This design was run with a modified .lib file in place of the original IHP SG13G2 PDK's. Gate delays, capacitances and power were changed (see the excerpt below), so these are not the results of the original IHP SG13G2. The PDK's .lef, .gds and wire RC files are unchanged.

**config.mk**
```make
export PLATFORM = ihp-sg13g2
export DESIGN_NAME = bubble_timing_gen_p_flat
export DESIGN_NICKNAME = d
export VERILOG_FILES = /design/src/rtl/bubble_timing_pkg.sv /design/src/rtl/bubble_timing_gen_p_if.sv /design/src/rtl/bubble_sync_chain.sv /design/src/rtl/bubble_timing_gen_p.sv /design/src/flat_wrapper.sv
export SDC_FILE = /design/constraint.sdc
export NUM_CORES = 1
export LEC_CHECK = 0
export BUFFER_PORTS_ARGS = -buffer_cell sg13g2_buf_2
export CORE_MARGIN = 24
export CORE_UTILIZATION = 30
export DETAILED_ROUTE_END_ITERATION = 6
export LIB_FILES = /design/modified/sg13g2_stdcell_typ_1p20V_25C.lib
export PLACE_DENSITY = 0.53
export SLEW_MARGIN = 20
export SYNTH_ARGS = -nofsm -noshare
export SYNTH_HDL_FRONTEND = slang
export SYNTH_SLANG_ARGS = --single-unit
```
**constraint.sdc**
```tcl
create_clock -name MCLK -period 1.36 [get_ports MCLK]
set_input_delay 0.068 -clock MCLK [delete_from_list [all_inputs] [get_ports MCLK]]
set_output_delay 0.068 -clock MCLK [all_outputs]
set_load 0.02 [all_outputs]
```
**src/rtl/bubble_timing_pkg.sv**
```systemverilog
// Bubble memory emulator timing: shared access states
// and default loop / page / rotation geometry.
package bubble_timing_pkg;

  typedef logic [2:0] acc_t;

  localparam acc_t ACC_RST  = 3'b000;
  localparam acc_t ACC_STBY = 3'b001;
  localparam acc_t ACC_BOOT = 3'b110;
  localparam acc_t ACC_USER = 3'b111;
  localparam acc_t ACC_IDLE = 3'b100;

  localparam int LOOP_POS  = 2053;
  localparam int PAGE_BITS = 584;
  localparam int CYC_CLKS  = 480;

  // {nBSS, nBSEN, nREPEN, nBOOTEN} with control gated off
  localparam logic [3:0] SYNC_IDLE = 4'b1110;

endpackage

```
**src/rtl/bubble_timing_gen_p_if.sv**
```systemverilog
// Control strobes in, timing / position / tick
// numbers out of the bubble timing generator.
interface bubble_timing_gen_p_if #(
  parameter int POS_W  = 12,
  parameter int TICK_W = 15
);
  logic              nINCTRL;
  logic              nBSS;
  logic              nBSEN;
  logic              nREPEN;
  logic              nBOOTEN;
  logic [POS_W-1:0]  TARGETPOS;
  logic              CLKOUT;
  logic [2:0]        ACCTYPE;
  logic              BOUTVALID;
  logic [TICK_W-3:0] BOUTCYCLENUM;
  logic [1:0]        BOUTTICKS;
  logic [POS_W-1:0]  ABSPOS;
  logic              POSMATCH;

  modport master (
    output nINCTRL, nBSS, nBSEN, nREPEN,
    output nBOOTEN, TARGETPOS,
    input  CLKOUT, ACCTYPE, BOUTVALID,
    input  BOUTCYCLENUM, BOUTTICKS,
    input  ABSPOS, POSMATCH
  );

  modport slave (
    input  nINCTRL, nBSS, nBSEN, nREPEN,
    input  nBOOTEN, TARGETPOS,
    output CLKOUT, ACCTYPE, BOUTVALID,
    output BOUTCYCLENUM, BOUTTICKS,
    output ABSPOS, POSMATCH
  );
endinterface

```
**src/rtl/bubble_sync_chain.sv**
```systemverilog
// Multi-stage synchroniser for the four conditioned
// bubble control strobes.
module bubble_sync_chain
  import bubble_timing_pkg::*;
#(
  parameter int STAGES = 4
) (
  input  logic       clk,
  input  logic       rst,
  input  logic [3:0] d,
  output logic [3:0] q
);

  logic [3:0] sr [STAGES];

  always_ff @(posedge clk or posedge rst) begin
    if (rst) begin
      for (int i = 0; i < STAGES; i++)
        sr[i] <= SYNC_IDLE;
    end else begin
      sr[0] <= d;
      for (int i = 1; i < STAGES; i++)
        sr[i] <= sr[i-1];
    end
  end

  assign q = sr[STAGES-1];

endmodule

```
**src/rtl/bubble_timing_gen_p.sv**
```systemverilog
// Bubble-side clock, access FSM, field phase, loop
// position and valid-tick numbering for the emulator.
module bubble_timing_gen_p
  import bubble_timing_pkg::*;
#(
  parameter int CLKDIV      = 6,
  parameter int CYC_LEN     = CYC_CLKS,
  parameter int POS_W       = 12,
  parameter int POS_COUNT   = LOOP_POS,
  parameter int INIT_POS    = 1954,
  parameter int SYNC_STAGES = 4,
  parameter int SKIP_TICKS  = 392,
  parameter int BOOT_TICKS  = LOOP_POS * 2 * 4,
  parameter int PAGE_TICKS  = PAGE_BITS * 4,
  parameter int GAP_TICKS   = 4,
  parameter int TICK_W      = 15
) (
  input logic            MCLK,
  input logic            RESET,
  bubble_timing_gen_p_if.slave bus
);

  localparam int Q     = CYC_LEN / 4;
  localparam int PH_W  = $clog2(CYC_LEN);
  localparam int DIV_W = (CLKDIV > 1) ? $clog2(CLKDIV) : 1;
  localparam int TMAX  = 2 ** TICK_W;

  if (CYC_LEN % 4 != 0 || CYC_LEN < 4 ||
      SYNC_STAGES < 2 || CLKDIV < 1 ||
      POS_COUNT > 2 ** POS_W || INIT_POS >= POS_COUNT ||
      SKIP_TICKS >= TMAX || BOOT_TICKS >= TMAX ||
      PAGE_TICKS >= TMAX || GAP_TICKS >= TMAX ||
      GAP_TICKS < 1 || TICK_W < 3) begin : g_bad_param
    $error("bubble_timing_gen_p: bad parameters");
  end

  logic [DIV_W-1:0]  div_cnt;
  logic              clkout;
  logic [3:0]        sync_d;
  logic [3:0]        sync_q;
  logic [3:0]        key;
  acc_t              state;
  acc_t              nxt;
  acc_t              acctype;
  logic [PH_W-1:0]   ph;
  logic              run;
  logic              stop;
  logic              tick;
  logic [TICK_W-1:0] sk;
  logic [TICK_W-1:0] vc;
  logic [TICK_W-1:0] gc;
  logic              valid;
  logic              in_gap;
  logic [POS_W-1:0]  abspos;
  logic              adv;
  logic              posmatch;

  always_ff @(posedge MCLK or posedge RESET) begin
    if (RESET) begin
      div_cnt <= '0;
      clkout  <= 1'b1;
    end else if (div_cnt == DIV_W'(CLKDIV - 1)) begin
      div_cnt <= '0;
      clkout  <= ~clkout;
    end else begin
      div_cnt <= div_cnt + 1'b1;
    end
  end

  assign sync_d = {
    bus.nBSS | bus.nINCTRL,
    bus.nBSEN | bus.nINCTRL,
    bus.nINCTRL | bus.nREPEN | ~bus.nBOOTEN,
    ~bus.nINCTRL & bus.nBOOTEN
  };

  bubble_sync_chain #(
    .STAGES (SYNC_STAGES)
  ) u_sync (
    .clk (MCLK),
    .rst (RESET),
    .d   (sync_d),
    .q   (sync_q)
  );

  // key = {BSS, BOOTEN, BSEN, REPEN}
  assign key = {sync_q[3], sync_q[0], sync_q[2], sync_q[1]};

  always_ff @(posedge MCLK or posedge RESET) begin
    if (RESET) state <= ACC_RST;
    else       state <= nxt;
  end

  always_comb begin
    nxt = state;
    unique case (1'b1)
      key[1:0] == 2'b11 && key[3]:
        nxt = (state == ACC_STBY) ? ACC_STBY : ACC_RST;
      key[1:0] == 2'b11 && !key[3]:
        if (state == ACC_RST) nxt = ACC_STBY;
      key == 4'b1001:
        if (state inside {ACC_STBY, ACC_RST, ACC_BOOT})
          nxt = ACC_BOOT;
      key == 4'b1101:
        if (state inside {ACC_STBY, ACC_RST})
          nxt = ACC_IDLE;
      key == 4'b1100:
        if (state == ACC_IDLE) nxt = ACC_USER;
      default: ;
    endcase
  end

  always_comb begin
    acctype = state;
  end

  // a field cycle started always runs on to Q-1 or to 0
  assign run  = state[2] | (ph != '0);
  assign stop = ~state[2] & (ph == PH_W'(Q - 1));
  assign tick = run & ((ph == '0) |
                       (ph == PH_W'(Q)) |
                       (ph == PH_W'(2 * Q)) |
                       (ph == PH_W'(3 * Q)));

  always_ff @(posedge MCLK or posedge RESET) begin
    if (RESET)
      ph <= '0;
    else if (!run || stop)
      ph <= '0;
    else if (ph == PH_W'(CYC_LEN - 1))
      ph <= '0;
    else
      ph <= ph + 1'b1;
  end

  always_ff @(posedge MCLK or posedge RESET) begin
    if (RESET) begin
      sk <= '0; vc <= '1; gc <= '0;
      valid <= 1'b0; in_gap <= 1'b0;
    end else if (!run || (tick && !state[1])) begin
      sk <= '0; vc <= '1; gc <= '0;
      valid <= 1'b0; in_gap <= 1'b0;
    end else if (tick) begin
      if (sk < TICK_W'(SKIP_TICKS)) begin
        sk    <= sk + 1'b1;
        valid <= 1'b0;
      end else if (!state[0]) begin
        valid <= 1'b1;
        vc    <= (!valid || vc == TICK_W'(BOOT_TICKS - 1))
               ? '0 : vc + 1'b1;
      end else if (in_gap) begin
        if (gc == TICK_W'(GAP_TICKS)) begin
          in_gap <= 1'b0;
          valid  <= 1'b1;
          vc     <= '0;
        end else begin
          gc <= gc + 1'b1;
        end
      end else if (valid && vc == TICK_W'(PAGE_TICKS - 1)) begin
        valid  <= 1'b0;
        in_gap <= 1'b1;
        gc     <= TICK_W'(1);
      end else begin
        valid <= 1'b1;
        vc    <= valid ? vc + 1'b1 : '0;
      end
    end
  end

  always_ff @(posedge MCLK or posedge RESET) begin
    if (RESET) begin
      abspos   <= POS_W'(INIT_POS);
      adv      <= 1'b0;
      posmatch <= 1'b0;
    end else begin
      adv      <= (ph == PH_W'(CYC_LEN - 1));
      posmatch <= adv && (abspos == bus.TARGETPOS);
      if (ph == PH_W'(CYC_LEN - 1))
        abspos <= (abspos == POS_W'(POS_COUNT - 1))
                ? '0 : abspos + 1'b1;
    end
  end

  assign bus.CLKOUT       = clkout;
  assign bus.ACCTYPE      = acctype;
  assign bus.BOUTVALID    = valid;
  assign bus.BOUTCYCLENUM = vc[TICK_W-1:2];
  assign bus.BOUTTICKS    = vc[1:0];
  assign bus.ABSPOS       = abspos;
  assign bus.POSMATCH     = posmatch;

endmodule

```
**src/flat_wrapper.sv**
```systemverilog
// flat-port wrapper written by rule: the top's interface ports become plain ports
module bubble_timing_gen_p_flat import bubble_timing_pkg::*;
#(
  parameter int CLKDIV      = 6,
  parameter int CYC_LEN     = CYC_CLKS,
  parameter int POS_W       = 12,
  parameter int POS_COUNT   = LOOP_POS,
  parameter int INIT_POS    = 1954,
  parameter int SYNC_STAGES = 4,
  parameter int SKIP_TICKS  = 392,
  parameter int BOOT_TICKS  = LOOP_POS * 2 * 4,
  parameter int PAGE_TICKS  = PAGE_BITS * 4,
  parameter int GAP_TICKS   = 4,
  parameter int TICK_W      = 15
)
  (MCLK, RESET, bus_nINCTRL, bus_nBSS, bus_nBSEN, bus_nREPEN, bus_nBOOTEN, bus_TARGETPOS, bus_CLKOUT, bus_ACCTYPE, bus_BOUTVALID, bus_BOUTCYCLENUM, bus_BOUTTICKS, bus_ABSPOS, bus_POSMATCH);
  bubble_timing_gen_p_if #(.POS_W(POS_W), .TICK_W(TICK_W)) bus_i ();
  input logic MCLK;
  input logic RESET;
  input wire logic [$bits(bus_i.nINCTRL)-1:0] bus_nINCTRL;
  input wire logic [$bits(bus_i.nBSS)-1:0] bus_nBSS;
  input wire logic [$bits(bus_i.nBSEN)-1:0] bus_nBSEN;
  input wire logic [$bits(bus_i.nREPEN)-1:0] bus_nREPEN;
  input wire logic [$bits(bus_i.nBOOTEN)-1:0] bus_nBOOTEN;
  input wire logic [$bits(bus_i.TARGETPOS)-1:0] bus_TARGETPOS;
  output wire logic [$bits(bus_i.CLKOUT)-1:0] bus_CLKOUT;
  output wire logic [$bits(bus_i.ACCTYPE)-1:0] bus_ACCTYPE;
  output wire logic [$bits(bus_i.BOUTVALID)-1:0] bus_BOUTVALID;
  output wire logic [$bits(bus_i.BOUTCYCLENUM)-1:0] bus_BOUTCYCLENUM;
  output wire logic [$bits(bus_i.BOUTTICKS)-1:0] bus_BOUTTICKS;
  output wire logic [$bits(bus_i.ABSPOS)-1:0] bus_ABSPOS;
  output wire logic [$bits(bus_i.POSMATCH)-1:0] bus_POSMATCH;
  assign bus_i.nINCTRL = bus_nINCTRL;
  assign bus_i.nBSS = bus_nBSS;
  assign bus_i.nBSEN = bus_nBSEN;
  assign bus_i.nREPEN = bus_nREPEN;
  assign bus_i.nBOOTEN = bus_nBOOTEN;
  assign bus_i.TARGETPOS = bus_TARGETPOS;
  assign bus_CLKOUT = bus_i.CLKOUT;
  assign bus_ACCTYPE = bus_i.ACCTYPE;
  assign bus_BOUTVALID = bus_i.BOUTVALID;
  assign bus_BOUTCYCLENUM = bus_i.BOUTCYCLENUM;
  assign bus_BOUTTICKS = bus_i.BOUTTICKS;
  assign bus_ABSPOS = bus_i.ABSPOS;
  assign bus_POSMATCH = bus_i.POSMATCH;
  bubble_timing_gen_p #(.CLKDIV(CLKDIV), .CYC_LEN(CYC_LEN), .POS_W(POS_W), .POS_COUNT(POS_COUNT), .INIT_POS(INIT_POS), .SYNC_STAGES(SYNC_STAGES), .SKIP_TICKS(SKIP_TICKS), .BOOT_TICKS(BOOT_TICKS), .PAGE_TICKS(PAGE_TICKS), .GAP_TICKS(GAP_TICKS), .TICK_W(TICK_W)) u_core (.MCLK(MCLK), .RESET(RESET), .bus(bus_i));
endmodule
```
**ihp-sg13g2_excerpts/config.mk**
```make
# From ihp-sg13g2/config.mk (excerpt)
# The design's config.mk overrides what is set with ?=.
export DONT_USE_CELLS += \
sg13g2_lgcp_1 \
sg13g2_sighold \
sg13g2_slgcp_1 \
sg13g2_dfrbp_2
export CORE_MARGIN ?= 17.5
export PLACE_DENSITY ?= 0.65
export MIN_ROUTING_LAYER    ?= Metal2
export MAX_ROUTING_LAYER    ?= Metal5
```
**ihp-sg13g2_excerpts/tech.lef**
```lef
# From ihp-sg13g2/lef/sg13g2_tech.lef (excerpt)
LAYER Metal1
  TYPE ROUTING ;
  DIRECTION HORIZONTAL ;
  PITCH 0.42 ;
  WIDTH 0.16 ;
END Metal1
LAYER Metal2
  TYPE ROUTING ;
  DIRECTION VERTICAL ;
  PITCH 0.48 ;
  WIDTH 0.20 ;
END Metal2
LAYER Metal3
  TYPE ROUTING ;
  DIRECTION HORIZONTAL ;
  PITCH 0.42 ;
  WIDTH 0.20 ;
END Metal3
LAYER Metal4
  TYPE ROUTING ;
  DIRECTION VERTICAL ;
  PITCH 0.48 ;
  WIDTH 0.20 ;
END Metal4
LAYER Metal5
  TYPE ROUTING ;
  DIRECTION HORIZONTAL ;
  PITCH 0.42 ;
  WIDTH 0.20 ;
END Metal5
# From ihp-sg13g2/lef/sg13g2_stdcell.lef (excerpt)
SITE CoreSite
  CLASS CORE ;
  SIZE 0.48 BY 3.78 ;
END CoreSite
```
**ihp-sg13g2_excerpts/setRC.tcl**
```tcl
# From ihp-sg13g2/setRC.tcl (excerpt)
# kohm/um and pF/um, for estimates until the routed wires are extracted.
set_layer_rc -layer Metal2 -resistance 2.53519E-03 -capacitance 1.69121E-04
set_layer_rc -layer Metal3 -resistance 1.54329E-03 -capacitance 1.82832E-04
set_layer_rc -layer Metal4 -resistance 6.31424E-04 -capacitance 1.66454E-04
set_layer_rc -layer Metal5 -resistance 6.84051E-04 -capacitance 8.57431E-05
set_wire_rc -signal -resistance 2.07259E-03 -capacitance 1.73072E-04
set_wire_rc -clock -resistance 2.48603E-03 -capacitance 1.44812E-04
```
**ihp-sg13g2_excerpts/modified/cells.lib**
```liberty
/* Modified .lib (not the original IHP SG13G2 values) */
/* An excerpt, not the whole library; the values are the modified ones that the flow read. It holds,
   for a selection of cell families, the type with the most total area after synthesis of the first
   run. Some cells of the worst setup path after synthesis of the first run are included. Some of
   that path's arcs have their delay table, with only the index points near the path's slews and
   loads. Of an arc's conditions, only those that set its delay on the path are kept. The other
   tables are samples, cut to their first index points. Everything else is left out. */
/* /design/modified/sg13g2_stdcell_typ_1p20V_25C.lib (modified) */
library (sg13g2_stdcell_typ_1p20V_25C) {
  delay_model : table_lookup;
  capacitive_load_unit (1,pf);
  leakage_power_unit : "1pW";
  time_unit : "1ns";
  voltage_unit : "1V";
  nom_voltage : 1.2;
  power_lut_template (POWER_7x7ds1) {
    variable_1 : input_transition_time;
    variable_2 : total_output_net_capacitance;
  }
  lu_table_template (TIMING_DELAY_7x7ds1) {
    variable_1 : input_net_transition;
    variable_2 : total_output_net_capacitance;
  }
  power_lut_template (passive_POWER_7x1ds1) {
    variable_1 : input_transition_time;
  }
  cell (sg13g2_a21oi_1) {
    area : 9.072;
    cell_leakage_power : 169.426;
    pin (Y) {
      direction : "output";
      function : "!((A1*A2)+B1)";
      max_capacitance : 0.3;
      timing () {
        related_pin : "A1";
        timing_sense : negative_unate;
        timing_type : combinational;
        cell_rise (TIMING_DELAY_7x7ds1) {
          index_1 ("0.0186, 0.0966, 0.174");
          index_2 ("0.001, 0.0234, 0.039");
          values ( \
            "0.0652052, 0.248397, 0.373543", \
            "0.10098, 0.293515, 0.41925", \
            "0.120564, 0.331448, 0.458783" \
          );
        }
      }
    }
    pin (A1) {
      direction : "input";
      capacitance : 0.00265225;
    }
    pin (A2) {
      direction : "input";
      capacitance : 0.00268355;
    }
    pin (B1) {
      direction : "input";
      capacitance : 0.0025329;
    }
  }
  cell (sg13g2_and2_1) {
    area : 9.072;
    cell_leakage_power : 154.123;
    pin (X) {
      direction : "output";
      function : "(A*B)";
      max_capacitance : 0.3;
    }
    pin (A) {
      direction : "input";
      capacitance : 0.00241543;
    }
    pin (B) {
      direction : "input";
      capacitance : 0.00240931;
    }
  }
  cell (sg13g2_and3_1) {
    area : 12.7008;
    pin (X) {
      direction : "output";
      function : "(A*B*C)";
      max_capacitance : 0.3;
      timing () {
        related_pin : "B";
        timing_sense : positive_unate;
        timing_type : combinational;
        cell_rise (TIMING_DELAY_7x7ds1) {
          index_1 ("0.0186, 0.0966");
          index_2 ("0.001, 0.0234");
          values ( \
            "0.0921675, 0.162352", \
            "0.120696, 0.191551" \
          );
        }
      }
    }
    pin (A) {
      direction : "input";
      capacitance : 0.00240893;
    }
    pin (B) {
      direction : "input";
      capacitance : 0.00238869;
    }
    pin (C) {
      direction : "input";
      capacitance : 0.00239636;
    }
  }
  cell (sg13g2_buf_4) {
    area : 14.5152;
    pin (X) {
      direction : "output";
      function : "A";
      max_capacitance : 1.2;
      timing () {
        related_pin : "A";
        timing_sense : positive_unate;
        timing_type : combinational;
        cell_rise (TIMING_DELAY_7x7ds1) {
          index_1 ("0.0186, 0.0966");
          index_2 ("0.001, 0.0936");
          values ( \
            "0.094956, 0.196272", \
            "0.150833, 0.253734" \
          );
        }
      }
    }
    pin (A) {
      direction : "input";
      capacitance : 0.00262853;
    }
  }
  cell (sg13g2_buf_8) {
    area : 23.5872;
    cell_leakage_power : 997.474;
    pin (X) {
      direction : "output";
      function : "A";
      max_capacitance : 2.4;
    }
    pin (A) {
      direction : "input";
      capacitance : 0.0060817;
    }
  }
  cell (sg13g2_dfrbpq_1) {
    area : 48.9888;
    cell_leakage_power : 765.774;
    pin (Q) {
      direction : "output";
      function : "IQ";
      max_capacitance : 0.3;
      timing () {
        related_pin : "CLK";
        timing_sense : non_unate;
        timing_type : rising_edge;
        cell_rise (TIMING_DELAY_7x7ds1) {
          index_1 ("0.0186, 0.0966");
          index_2 ("0.001, 0.0234, 0.039");
          values ( \
            "0.121923, 0.172814, 0.2066", \
            "0.151229, 0.202568, 0.236445" \
          );
        }
      }
    }
    pin (CLK) {
      direction : "input";
      capacitance : 0.00191108;
      internal_power () {
        rise_power (passive_POWER_7x1ds1) {
          index_1 ("0.0186, 0.0966");
          values ( \
            "0.00618621, 0.00596988" \
          );
        }
      }
    }
    pin (D) {
      direction : "input";
      capacitance : 0.000979538;
    }
    pin (RESET_B) {
      direction : "input";
      capacitance : 0.0035098;
    }
    ff (IQ,IQN) {
      clear : "RESET_B'";
      clocked_on : "CLK";
      next_state : "D";
    }
  }
  cell (sg13g2_inv_1) {
    area : 5.4432;
    cell_leakage_power : 93.8748;
    pin (Y) {
      direction : "output";
      function : "!(A)";
      max_capacitance : 0.3;
      timing () {
        related_pin : "A";
        timing_sense : negative_unate;
        timing_type : combinational;
        cell_rise (TIMING_DELAY_7x7ds1) {
          index_1 ("0.0186, 0.0966, 0.174");
          index_2 ("0.001, 0.0234, 0.039");
          values ( \
            "0.0224155, 0.0925376, 0.139669", \
            "0.0434184, 0.138843, 0.187853", \
            "0.0539106, 0.175523, 0.230248" \
          );
        }
      }
    }
    pin (A) {
      direction : "input";
      capacitance : 0.00252336;
    }
  }
  cell (sg13g2_mux2_1) {
    area : 18.144;
    cell_leakage_power : 472.971;
    pin (X) {
      direction : "output";
      function : "(!S*A0)+(S*A1)";
      max_capacitance : 0.3;
      timing () {
        related_pin : "A0";
        timing_sense : positive_unate;
        timing_type : combinational;
        cell_rise (TIMING_DELAY_7x7ds1) {
          index_1 ("0.0186, 0.0966");
          index_2 ("0.001, 0.0234, 0.039");
          values ( \
            "0.109645, 0.207655, 0.269261", \
            "0.158932, 0.257404, 0.319144" \
          );
        }
      }
    }
    pin (A0) {
      direction : "input";
      capacitance : 0.00180736;
    }
    pin (A1) {
      direction : "input";
      capacitance : 0.001875;
    }
    pin (S) {
      direction : "input";
      capacitance : 0.0032827;
    }
  }
  cell (sg13g2_nand3_1) {
    area : 9.072;
    cell_leakage_power : 136.008;
    pin (Y) {
      direction : "output";
      function : "!(A*B*C)";
      max_capacitance : 0.3;
      internal_power () {
        related_pin : "C";
        rise_power (POWER_7x7ds1) {
          index_1 ("0.0186, 0.0966, 0.174");
          index_2 ("0.001, 0.0234, 0.039");
          values ( \
            "0.00144359, 0.00145091, 0.00142659", \
            "0.00131327, 0.00138541, 0.00138186", \
            "0.00135003, 0.00135079, 0.00137031" \
          );
        }
      }
    }
    pin (A) {
      direction : "input";
      capacitance : 0.00276458;
    }
    pin (B) {
      direction : "input";
      capacitance : 0.00288911;
    }
    pin (C) {
      direction : "input";
      capacitance : 0.00286;
    }
  }
  cell (sg13g2_nand4_1) {
    area : 10.8864;
    pin (Y) {
      direction : "output";
      function : "!(A*B*C*D)";
      max_capacitance : 0.3;
      timing () {
        related_pin : "C";
        timing_sense : negative_unate;
        timing_type : combinational;
        cell_fall (TIMING_DELAY_7x7ds1) {
          index_1 ("0.0186, 0.0966, 0.174");
          index_2 ("0.001, 0.0234");
          values ( \
            "0.0974033, 0.31625", \
            "0.128953, 0.353135", \
            "0.150998, 0.385199" \
          );
        }
      }
    }
    pin (A) {
      direction : "input";
      capacitance : 0.00275619;
    }
    pin (B) {
      direction : "input";
      capacitance : 0.00288993;
    }
    pin (C) {
      direction : "input";
      capacitance : 0.00290791;
    }
    pin (D) {
      direction : "input";
      capacitance : 0.00287937;
    }
  }
  cell (sg13g2_nor2_1) {
    area : 7.2576;
    cell_leakage_power : 84.582;
    pin (Y) {
      direction : "output";
      function : "!(A+B)";
      max_capacitance : 0.3;
    }
    pin (A) {
      direction : "input";
      capacitance : 0.00276702;
    }
    pin (B) {
      direction : "input";
      capacitance : 0.00265634;
    }
  }
  cell (sg13g2_nor4_1) {
    area : 10.8864;
    pin (Y) {
      direction : "output";
      function : "!(A+B+C+D)";
      max_capacitance : 0.3;
      timing () {
        related_pin : "D";
        timing_sense : negative_unate;
        timing_type : combinational;
        cell_rise (TIMING_DELAY_7x7ds1) {
          index_1 ("0.0186, 0.0966");
          index_2 ("0.001, 0.0234");
          values ( \
            "0.0862517, 0.412228", \
            "0.115846, 0.443054" \
          );
        }
      }
    }
    pin (A) {
      direction : "input";
      capacitance : 0.00271794;
    }
    pin (B) {
      direction : "input";
      capacitance : 0.00273273;
    }
    pin (C) {
      direction : "input";
      capacitance : 0.00270482;
    }
    pin (D) {
      direction : "input";
      capacitance : 0.00257766;
    }
  }
  cell (sg13g2_o21ai_1) {
    area : 9.072;
    cell_leakage_power : 200.091;
    pin (Y) {
      direction : "output";
      function : "!((A1+A2)*B1)";
      max_capacitance : 0.3;
      timing () {
        related_pin : "A1";
        timing_sense : negative_unate;
        timing_type : combinational;
        cell_rise (TIMING_DELAY_7x7ds1) {
          index_1 ("0.0186, 0.0966, 0.174");
          index_2 ("0.001, 0.0234");
          values ( \
            "0.0741941, 0.248226", \
            "0.105837, 0.284196", \
            "0.126411, 0.314979" \
          );
        }
      }
      internal_power () {
        related_pin : "B1";
        rise_power (POWER_7x7ds1) {
          index_1 ("0.0186, 0.0966");
          index_2 ("0.001, 0.0234, 0.039");
          values ( \
            "0.00101842, 0.00132726, 0.00132267", \
            "0.000926194, 0.00118532, 0.00120876" \
          );
        }
      }
    }
    pin (A1) {
      direction : "input";
      capacitance : 0.00219151;
    }
    pin (A2) {
      direction : "input";
      capacitance : 0.00217139;
    }
    pin (B1) {
      direction : "input";
      capacitance : 0.00208626;
    }
  }
  cell (sg13g2_or4_1) {
    area : 14.5152;
    cell_leakage_power : 126.591;
    pin (X) {
      direction : "output";
      function : "(A+B+C+D)";
      max_capacitance : 0.3;
      timing () {
        related_pin : "A";
        timing_sense : positive_unate;
        timing_type : combinational;
        cell_rise (TIMING_DELAY_7x7ds1) {
          index_1 ("0.0186, 0.0966");
          index_2 ("0.001, 0.0234");
          values ( \
            "0.0695765, 0.141307", \
            "0.113949, 0.185522" \
          );
        }
      }
    }
    pin (A) {
      direction : "input";
      capacitance : 0.00227731;
    }
    pin (B) {
      direction : "input";
      capacitance : 0.00219749;
    }
    pin (C) {
      direction : "input";
      capacitance : 0.00216866;
    }
    pin (D) {
      direction : "input";
      capacitance : 0.00209642;
    }
  }
  cell (sg13g2_xnor2_1) {
    area : 14.5152;
    cell_leakage_power : 231.773;
    pin (Y) {
      direction : "output";
      function : "!(A^B)";
      max_capacitance : 0.3;
      timing () {
        related_pin : "B";
        timing_sense : positive_unate;
        timing_type : combinational;
        when : "A";
        cell_fall (TIMING_DELAY_7x7ds1) {
          index_1 ("0.0186, 0.0966");
          index_2 ("0.001, 0.0234");
          values ( \
            "0.0582713, 0.132184", \
            "0.084206, 0.160073" \
          );
        }
      }
    }
    pin (A) {
      direction : "input";
      capacitance : 0.00416012;
    }
    pin (B) {
      direction : "input";
      capacitance : 0.00376535;
    }
  }
}
```
Results with the modified .lib:
==> Use of the excerpt's cells after synthesis of the first run <==
{ "synth_cells_by_type": {"columns": ["lib_cell", "count", "total_area_um2"], "rows": [
  ["dfrbpq_1", 93, 4556.0],
  ["nand3_1", 54, 489.9],
  ["o21ai_1", 50, 453.6],
  ["nand4_1", 29, 315.7],
  ["xnor2_1", 21, 304.8],
  ["nor2_1", 39, 283.0],
  ["inv_1", 50, 272.2],
  ["and2_1", 24, 217.7],
  ["buf_8", 9, 212.3],
  ["a21oi_1", 19, 172.4],
  ["nor4_1", 15, 163.3],
  ["buf_4", 10, 145.2],
  ["and3_1", 8, 101.6],
  ["or4_1", 4, 58.1],
  ["mux2_1", 3, 54.4],
  ["types not in the excerpt (18)", 186, 1835.8],
  ["all cells", 614, 9635.9]
]} }

==> Slew, load and delay along the worst setup path after synthesis of the first run <==
No wires, ideal clock.
{ "synth_launch": {"kind": "reg-to-reg", "launch_clock_arrival_ns": 0.0000} }
{ "synth_path_arcs": {"columns": ["lib_cell", "pins", "edge_in_out", "input_transition_ns", "load_pF", "cell_delay_ns", "out_arrival_ns"], "rows": [
  ["dfrbpq_1", "CLK to Q", "rise to rise", 0.0000, 0.0027, 0.1189, 0.1189],
  ["buf_4", "A to X", "rise to rise", 0.0186, 0.0195, 0.1152, 0.2341],
  ["and3_1", "B to X", "rise to rise", 0.0492, 0.0027, 0.1088, 0.3429],
  ["buf_4", "A to X", "rise to rise", 0.0298, 0.0239, 0.1281, 0.4710],
  ["and4_1", "B to X", "rise to rise", 0.0553, 0.0019, 0.1346, 0.6056],
  ["buf_2", "A to X", "rise to rise", 0.0327, 0.0248, 0.1332, 0.7388],
  ["nand4_1", "C to Y", "rise to fall", 0.0826, 0.0018, 0.1316, 0.8704],
  ["buf_2", "A to X", "fall to fall", 0.0887, 0.0136, 0.1486, 1.0190],
  ["nor4_1", "D to Y", "fall to rise", 0.0482, 0.0068, 0.1814, 1.2004],
  ["nand2_1", "B to Y", "rise to fall", 0.2127, 0.0038, 0.1163, 1.3167],
  ["xnor2_1", "B to Y", "fall to fall", 0.0704, 0.0010, 0.0754, 1.3921]
]} }
{ "synth_path_end": {"arrival_ns": 1.3921, "t_required_ns": 1.2670, "setup_slack_ns": -0.1251} }

Results with the modified .lib:
==> results of run 1 <==
==> layout by cell type (no fill, tap or decap), types with 6 or more instances in the layout <==
cell type / instances
o21ai_1: 50
nor2_2: 7
inv_1: 48
a22oi_1: 10
xor2_1: 13
buf_8: 36
dlygate4sd3_1: 14
a21oi_1: 12
nor3_1: 11
a21oi_2: 8
nand3_1: 54
a21o_1: 6
nand2_2: 7
nand4_1: 29
buf_1: 137
nor4_2: 12
and3_1: 8
nor3_2: 11
and2_1: 24
nor2b_1: 7
nor2_1: 35
buf_2: 90
dfrbpq_1: 89
nor4_1: 7
xnor2_1: 21
nand2b_1: 16
nand2_1: 35
buf_16: 18
==> kinds of logic after synthesis <==
| kind of cell | synth area share, % |
|---|---|
| flip-flops | 47.3 |
| buffers and inverters | 10.2 |
| AND/OR/NAND/NOR | 27.6 |
| AO/OA/AOI/OAI | 9.17 |
| XOR/XNOR | 5.12 |
| multiplexers | 0.565 |
==> power breakdown <==
part / switching, mW / internal (mW) / total (mW)
Clock: 0.641 / 1.31 / 1.96
Sequential: 0.0771 / 2.18 / 2.26
Combinational: 0.562 / 0.495 / 1.06
==> timing repair <==
| action | 4_1_cts | 5_1_grt |
|---|---|---|
| gates resized for setup | 59 | 55 |
| hold buffers | 14 | 0 |
| pin swaps | 43 | 33 |
| endpoints found under the setup margin | 56 | 59 |
| endpoints found under the hold margin | 5 | 0 |
| setup buffers | 13 | 22 |
==> metrics by stage <==
stage	utilization [%]	hold WS, ns	setup slack (ns)	total power, mW
after floorplan	-	0.116	-0.0811	2.80
after global placement	34.7	0.142	-0.169	2.99
after detailed placement	34.7	0.142	-0.202	3.01
after CTS	39.7	0.00597	-0.176	5.21
after global routing	41.4	0.0178	-0.324	5.57
final	41.4	0.0253	-0.233	5.28
==> worst max-delay path by stage <==
stage / end / slack, ns
3_5_place_dp: u_core.vc[10]$_DFFE_PP1P_ / -0.20
5_1_grt: u_core.gc[14]$_DFFE_PP0P_ / -0.32
4_1_cts: u_core.gc[11]$_DFFE_PP0P_ / -0.18
6_report: u_core.gc[9]$_DFFE_PP0P_ / -0.23
2_1_floorplan: u_core.gc[11]$_DFFE_PP0P_ / -0.08
3_3_place_gp: u_core.gc[14]$_DFFE_PP0P_ / -0.17
==> tightest hold or removal path, delay by kind of cell <==
family	cells	cell delay, ns
AND/OR/NAND/NOR	2	0.15
buffers and inverters	1	0.07
XOR/XNOR	1	0.07
==> cell type report <==
type                    instances  share of cell area (%)
flip-flops and latches         93                    35.4
multi-input cells             408                    33.5
repair buffers                277                    22.9
clock buffers                  20                    6.03
inverters                      50                    2.14
==> cell usage after synthesis (all sizes together) <==
cell / count / area [um2]
nand3: 54 / 490
xnor2: 21 / 305
nor2: 42 / 316
buf: 63 / 713
mux2: 3 / 54.4
nand2: 42 / 312
a22oi: 10 / 108
or2: 4 / 36.3
xor2: 13 / 189
nor3: 22 / 229
or3: 3 / 38.1
nand2b: 17 / 154
inv: 50 / 272
and2: 24 / 218
a221oi: 4 / 58.1
dfrbpq: 93 / 4560
o21ai: 50 / 454
a21oi: 20 / 187
and3: 8 / 102
nor2b: 8 / 72.6
nand4: 29 / 316
and4: 5 / 72.6
or4: 4 / 58.1
a21o: 6 / 76.2
nor4: 19 / 250
==> registers in the layout (all words and copies together), names as in the netlist, 3 cells and up <==
signal and cells:
u_core.bus.ABSPOS 12, u_core.bus.ACCTYPE 3, u_core.div_cnt 3, u_core.gc 15, u_core.ph 9, u_core.sk 15, u_core.u_sync.q 4, u_core.u_sync.sr 12
u_core.vc 15
==> layer usage <==
layer,part of all wire [%],routed length (um)
Metal5,0,0
Metal4,2.4,486
Metal3,44,8880
Metal2,54,10800
==> metrics, run 1 <==
Die Wd=227 um; IO Port Bufs=51; CTS tree=built; r2r setup slk=-0.23 ns; CP Max Fanout=4; Multi-input gate area=4310 um2; element type at the critical path start=flop; pin count of the biggest net entering global routing=17; CP startpoint=u_core.vc[13]$_DFFE_PP1P_; Cells after DPL=782; Worst Hold Endpoint=u_core.bus.POSMATCH$_DFF_PP0_; leakage=1690 nW; Mean Syn Cell Area=15.7 um2; GR Util All Layers=5.32%; clock slew at reported path FFs=0.04 ns; total power divided by cell area=409 nW/um2; Worst-Skew Late Latency=0.36 ns; Yosys reg bits=93; cell mode on critical path=buf_2; Worst-Margin Slew=0.346 ns; Metal4 usage=0%; diodes inserted=0; Hold Startpoint=bus_TARGETPOS[10]; max-fanout violation count=1; root buf cell=buf_8; master of the slowest instance on the critical path=a221oi_1; worst hold path class=in -> reg; sum of buffers and inverters on the critical path=2; Final Setup Violations=52; via count=4982; die area=51600 um2; Post-Syn Area=9640 um2; violated checks=fanout limit, setup timing; RSZ-0062 raised after global routing=yes; Max Cap Viol=0; vias in the first global route=5211; Crit path max-delay family=simple AND/OR/NAND/NOR gates; Cell variety after synth=33; drt wl/cell=23.8 um; GRT Metal2 Usage=13.0%; Setup CP Type=reg -> reg; Die Ht=227 um; CTS Buf Count=17; Final ANT Viol Nets=0; final period utilization=117%; required time worst endpoint=1.61 ns; Slew Viols, Final=0; fin cells=848; Synth Instances=614; WL final=20200 um; Remaining DRCs=0; share of layout cells above drive strength 1=23.6%; RD Place Congestion=0.553; Yosys warning count=1; reg2reg path depth=8; reg2reg end=u_core.gc[9]$_DFFE_PP0P_; gr busiest metal=Metal2; sequential share of the synthesized area=47.3%; FMAX=628 MHz; first-pass detailed-route iteration total=4; first-pass GRT wire length=32600 um; initial antenna violation count=0; Clock Path Buffers=2; Initial Utilization=31.0%; Syn-to-layout area delta=33.7%; Max H-tree Level=4; minimum clock period=1.59 ns; status=complete, but fails checks; number of fill cells=1924; post-synth net total=633; Slew headroom=86.2%; Design Area, Final=12900 um2; Well Taps=0; crit-path max cell delay=0.24 ns; vias per inst=5.88; worst path cell trace=nand4_1 > nor3_2 > nand3_1 > a221oi_1 > buf_2 > buf_2 > a22oi_1 > o21ai_1; row cnt=46; setup ws final=-0.233 ns; Remaining Overflow, GRT=0; FF/Latch Area=4560 um2; Final #Nets=866; HPWL after detailed placement=15300 um; Worst Path Arrival=1.85 ns; Iter 0 DRT Violations=181; Sink Count=93; dpl cell area=10800 um2; Peak VDD IR=6.48 mV; Floorplan Core Area=31100 um2; Hold Vio Cnt, Final=0; Layout Skew=0.00489 ns; Setup TNS=-6.18 ns; Critical Path End Type=flop; Metal3 usage=8.72%; number of placed I/O pins=52; Levels on crit path=8; worst hold path depth=4; reg2reg start=u_core.vc[13]$_DFFE_PP1P_
Power figures use the tool's default switching activity.
==> run 2, diff against run 1 <==
- CORE_ASPECT_RATIO: default -> 2
Results with the modified .lib:
==> metrics, run 2 (synthesized netlist as in run 1, its figures left out) <==
Well Taps=0 (unchanged); Floorplan Core Area=31600 um2 (+1.6%); vias in the first global route=4894 (-6.1%); via count=5207 (+4.5%); FMAX=624 MHz (-0.56%); Max H-tree Level=4 (unchanged); Layout Skew=0.00803 ns (+0.00313 ns); RSZ-0062 raised after global routing=yes; Final Setup Violations=37 (-29%); Worst-Margin Slew=0.288 ns (-0.0583 ns); violated checks=fanout limit, setup timing; Syn-to-layout area delta=36.2%; Final #Nets=882 (+1.8%); Remaining DRCs=0 (unchanged); number of fill cells=1942 (+0.94%); Remaining Overflow, GRT=0 (unchanged); leakage=1730 nW (+1.9%); RD Place Congestion=0.511 (-7.6%); vias per inst=6.03 (+2.6%); pin count of the biggest net entering global routing=17 (unchanged); status=complete, but fails checks; HPWL after detailed placement=16100 um (+4.7%); leading cell type in the layout, fill and taps excluded=buf_1; clock slew at reported path FFs=0.04 ns (about the same); max-fanout violation count=1 (unchanged); Worst-Skew Late Latency=0.35 ns (about the same); Max Cap Viol=0 (unchanged); Worst Path Arrival=1.85 ns (about the same); root buf cell=buf_8; Slew headroom=88.5% (+2.3 points); Peak VDD IR=15.8 mV (+140%); element type at the critical path start=flop; Sink Count=93 (unchanged); first-pass GRT wire length=32500 um (-0.29%); Clock Path Buffers=2 (unchanged); CP Max Fanout=8 (+4); Setup TNS=-6.40 ns (-0.222 ns); Die Ht=301 um (+33%); most frequent cells in the layout=buf_1 (156), dfrbpq_1 (90), buf_2 (84); minimum clock period=1.60 ns (+0.00903 ns); final period utilization=118% (+0.66 points); Hold Vio Cnt, Final=0 (unchanged); worst hold path class=in -> reg; Regs by FF count=u_core.gc (15), u_core.sk (15), u_core.vc (15); Iter 0 DRT Violations=332 (+83%); IO Port Bufs=51 (unchanged); required time worst endpoint=1.61 ns (about the same); Final Core Density=41.5% (+0.10 points); Initial Utilization=30.5% (-0.47 points); setup ws final=-0.242 ns (-0.00903 ns); share of layout cells above drive strength 1=21.8% (-1.8 points); r2r setup slk=-0.24 ns (about the same); first-pass detailed-route iteration total=5 (+1); Slew Viols, Final=0 (unchanged); WL final=21000 um (+3.8%); Setup CP Type=reg -> reg; die area=52700 um2 (+2.0%); row cnt=66 (+43%); CTS tree=built; Final ANT Viol Nets=0 (unchanged); GR Util All Layers=5.32% (about the same); Critical Path End Type=flop; drt wl/cell=24.3 um (+1.9%); diodes inserted=0 (unchanged); initial antenna violation count=0 (unchanged); number of placed I/O pins=52 (unchanged); Die Wd=175 um (-23%); total power divided by cell area=418 nW/um2 (+2.1%); CTS Buf Count=17 (unchanged)
run 2: layer usage:
| layer | vias to the layer above | routed length (um) | GRT usage (%) |
|---|---|---|---|
| Metal3 | 201 | 7270 | 6.56 |
| Metal2 | 2340 | 12400 | 15.8 |
| Metal5 | - | 0 | 0 |
| Metal1 | 2666 | - | - |
| Metal4 | 0 | 1270 | 0.0681 |
run 2: where the power goes:
group,internal (mW),total (mW),switching (mW)
clock network,1.31,1.95,0.639
registers,2.19,2.26,0.0788
logic,0.658,1.27,0.607
total,4.16,5.48,1.32
run 2: per-stage QoR:
| step | instance area [um2] | std cells | power, mW | hold WS (ns) | setup slack, ns |
|---|---|---|---|---|---|
| floorplan | 9780 | 614 | 2.80 | 0.116 | -0.0811 |
| global placement | 10800 | 785 | 3.00 | 0.142 | -0.230 |
| detailed placement | 10800 | 785 | 3.03 | 0.142 | -0.273 |
| CTS | 12500 | 850 | 5.25 | 0.0322 | -0.225 |
| global route | 13100 | 864 | 5.76 | 0.0467 | -0.369 |
| finish | 13100 | 864 | 5.48 | 0.0504 | -0.242 |
run 2: critical path, cell delays in order (launching register included):
cell,delay (ns)
dfrbpq_1,0.13
nand2b_1,0.11
nor4_1,0.24
nand3_1,0.25
a221oi_1,0.29
buf_2,0.24
buf_2,0.14
o21ai_1,0.05
o21ai_1,0.04
run 2: final timing paths:
check,from,cells after the start,endpoint
min,bus_TARGETPOS[9],5,u_core.bus.POSMATCH$_DFF_PP0_
max in group asynchronous,RESET,5,u_core.vc[6]$_DFFE_PP1P_
max reg2reg,u_core.vc[8]$_DFFE_PP1P_,8,u_core.gc[1]$_DFFE_PP0P_
min in group asynchronous,RESET,3,u_core.bus.ABSPOS[9]$_DFFE_PP1P_
min reg2reg,u_core.u_sync.sr[5]$_DFF_PP1_,0,u_core.u_sync.q[1]$_DFF_PP1_
max,u_core.vc[8]$_DFFE_PP1P_,8,u_core.gc[1]$_DFFE_PP0P_
run 2: layout make-up:
cell class	instances	area (um2)	area share (%)
Multi-Input combinational cell	408	4280	32.6
Sequential cell	93	4560	34.8
Inverter	50	274	2.09
Clock buffer	20	777	5.92
Timing Repair Buffer	293	3230	24.6
run 2: repair_timing:
action,CTS,global route
resized for setup,66,49
setup buffers,30,17
hold buffers,17,0
pin swaps,32,46
hold endpoints to repair,7,0
setup endpoints to repair,49,61
==> run 3, diff against run 2 <==
- PLACE_DENSITY: 0.53 -> 0.54
Results with the modified .lib:
==> metrics, run 3 (synthesized netlist as in run 1, its figures left out) <==
Final ANT Viol Nets=0 (unchanged); total power divided by cell area=414 nW/um2 (-1.0%); CP startpoint=u_core.gc[3]$_DFFE_PP0P_; RSZ-0062 raised after global routing=yes; sum of buffers and inverters on the critical path=2 (unchanged); Final Setup Violations=40 (+8.1%); Syn-to-layout area delta=32.8%; switching power=1.31 mW (-1.2%); number of placed I/O pins=52 (unchanged); Critical Path End=u_core.gc[14]$_DFFE_PP0P_; first-pass GRT wire length=32900 um (+1.2%); Sink Count=93 (unchanged); Crit path max-delay family=simple AND/OR/NAND/NOR gates; Hold Vio Cnt, Final=0 (unchanged); number of fill cells=1983 (+2.1%); Flop pwr share=43.1% (+1.8 points); Max H-tree Level=4 (unchanged); worst hold path class=in -> reg; Worst Path Arrival=1.82 ns (-0.03 ns); Slew Viols, Final=0 (unchanged); vias in the first global route=5006 (+2.3%); reg2reg start=u_core.gc[3]$_DFFE_PP0P_; final period utilization=115% (-3.2 points); violated checks=fanout limit, setup timing; cell mode on critical path=buf_1; Worst-Skew Late Latency=0.36 ns (about the same); FMAX=642 MHz (+2.8%); leakage=1740 nW (+0.51%); Iter 0 DRT Violations=337 (+1.5%); Peak VDD IR=10.0 mV (-37%); IO Port Bufs=51 (unchanged); Power Internal=3.98 mW (-4.2%); WL final=21300 um (+1.7%); initial antenna violation count=0 (unchanged); HPWL after detailed placement=16300 um (+1.2%); leading cell type in the layout, fill and taps excluded=buf_1; minimum clock period=1.56 ns (-0.0429 ns); Floorplan Core Area=31600 um2 (unchanged); element type at the critical path start=flop; RD Place Congestion=0.517 (+1.1%); row cnt=66 (unchanged); first-pass detailed-route iteration total=4 (-1); Final #Nets=866 (-1.8%); r2r setup slk=-0.20 ns (+0.04 ns); CP Max Fanout=4 (-4); vias per inst=6.12 (+1.6%); Remaining Overflow, GRT=0 (unchanged); Net Sw Frac=24.7% (+0.58 points); status=complete, but fails checks; Regs by FF count=u_core.gc (15), u_core.sk (15), u_core.vc (15); Layout Skew=0.00782 ns (-0.000210 ns); diodes inserted=0 (unchanged); GR Util All Layers=5.42% (+0.11 points); Die Ht=301 um (unchanged); Final Core Density=40.5% (-1.0 points); Worst-Margin Slew=0.374 ns (+0.0860 ns); Setup CP Type=reg -> reg; root buf cell=buf_8; CTS tree=built; Max Cap Viol=0 (unchanged); reg2reg end=u_core.gc[14]$_DFFE_PP0P_; FF/Latch Area=4570 um2 (+0.12%); most frequent cells in the layout=buf_1 (148), dfrbpq_1 (87), buf_2 (86); worst path cell trace=buf_1 > nand4_1 > buf_1 > nor4_2 > nand3_1 > and2_1 > a22oi_1 > o21ai_1; Die Wd=175 um (unchanged); required time worst endpoint=1.62 ns (about the same); setup ws final=-0.199 ns (+0.0429 ns); die area=52700 um2 (unchanged); Clk pwr share=37.2% (+1.6 points); master of the slowest instance on the critical path=nand4_1; Remaining DRCs=0 (unchanged); fin cells=848 (-1.9%); Well Taps=0 (unchanged); Clock Path Buffers=2 (unchanged); pin count of the biggest net entering global routing=17 (unchanged); drt wl/cell=25.2 um (+3.6%); Multi-input gate area=4310 um2 (+0.81%); Levels on crit path=8 (unchanged); via count=5191 (-0.31%); share of layout cells above drive strength 1=22.8% (+1.0 points); Slew headroom=85.1% (-3.4 points); max-fanout violation count=1 (unchanged); reg2reg path depth=8 (unchanged); clock slew at reported path FFs=0.04 ns (about the same); Critical Path End Type=flop; CTS Buf Count=17 (unchanged); Initial Utilization=30.5% (unchanged); Logic pwr share=19.7% (-3.4 points); crit-path max cell delay=0.27 ns (-0.02 ns); Cells after DPL=788 (+0.38%)
[run 3: routing by layer]
metal | track usage, % | wire, um | vias up
Metal1 | - | - | 2626
Metal2 | 15.7 | 12700 | 2371
Metal3 | 6.76 | 7530 | 194
Metal4 | 0.374 | 1150 | 0
Metal5 | 0 | 0 | -
[run 3: what timing repair did]
| action | CTS | global route |
|---|---|---|
| resized for setup | 29 | 80 |
| setup buffers | 9 | 20 |
| pin swaps | 20 | 47 |
| hold buffers | 12 | 1 |
| endpoints found under the setup margin | 49 | 59 |
| hold endpoints to repair | 5 | 1 |
[run 3: worst reg2reg max path: stages, from the launching register on]
cell,delay (ns)
dfrbpq_1,0.14
buf_1,0.12
nand4_1,0.27
buf_1,0.19
nor4_2,0.26
nand3_1,0.20
and2_1,0.11
a22oi_1,0.11
o21ai_1,0.07
[run 3: worst min path at each step]
stage | start | endpoint | depth (start not counted)
after CTS | bus_TARGETPOS[8] | u_core.bus.POSMATCH$_DFF_PP0_ | 4
after global placement | u_core.u_sync.sr[14]$_DFF_PP1_ | u_core.u_sync.sr[10]$_DFF_PP1_ | 0
after floorplan | bus_nREPEN | u_core.u_sync.sr[13]$_DFF_PP1_ | 1
after detailed placement | u_core.u_sync.sr[5]$_DFF_PP1_ | u_core.u_sync.q[1]$_DFF_PP1_ | 0
after global routing | bus_TARGETPOS[8] | u_core.bus.POSMATCH$_DFF_PP0_ | 4
final | bus_TARGETPOS[8] | u_core.bus.POSMATCH$_DFF_PP0_ | 4
[run 3: layout make-up]
class / count / area share (%)
inverter: 50 / 2.16
multi-input combinational: 408 / 33.7
clock buffer: 20 / 6.07
timing repair buffer: 277 / 22.4
sequential: 93 / 35.7
[run 3: power groups by stage]
stage | registers [mW] | clock network (mW) | logic, mW
2_1_floorplan | 2.24 | 0 | 0.551
3_3_place_gp | 2.29 | 0 | 0.713
3_5_place_dp | 2.29 | 0 | 0.736
4_1_cts | 2.27 | 2.03 | 0.839
5_1_grt | 2.29 | 2.13 | 1.16
6_report | 2.28 | 1.97 | 1.04
[run 3: through the flow]
step	cell area [um2]	setup TNS [ns]	setup slack, ns	total power, mW	hold slack [ns]
after floorplan	9780	-1.54	-0.0811	2.80	0.116
after global placement	10800	-6.01	-0.211	3.00	0.141
after detailed placement	10800	-7.55	-0.265	3.03	0.142
after CTS	12000	-5.71	-0.194	5.14	0.00111
after global routing	12800	-11.32	-0.331	5.59	0.00342
final	12800	-5.20	-0.199	5.29	0.0269
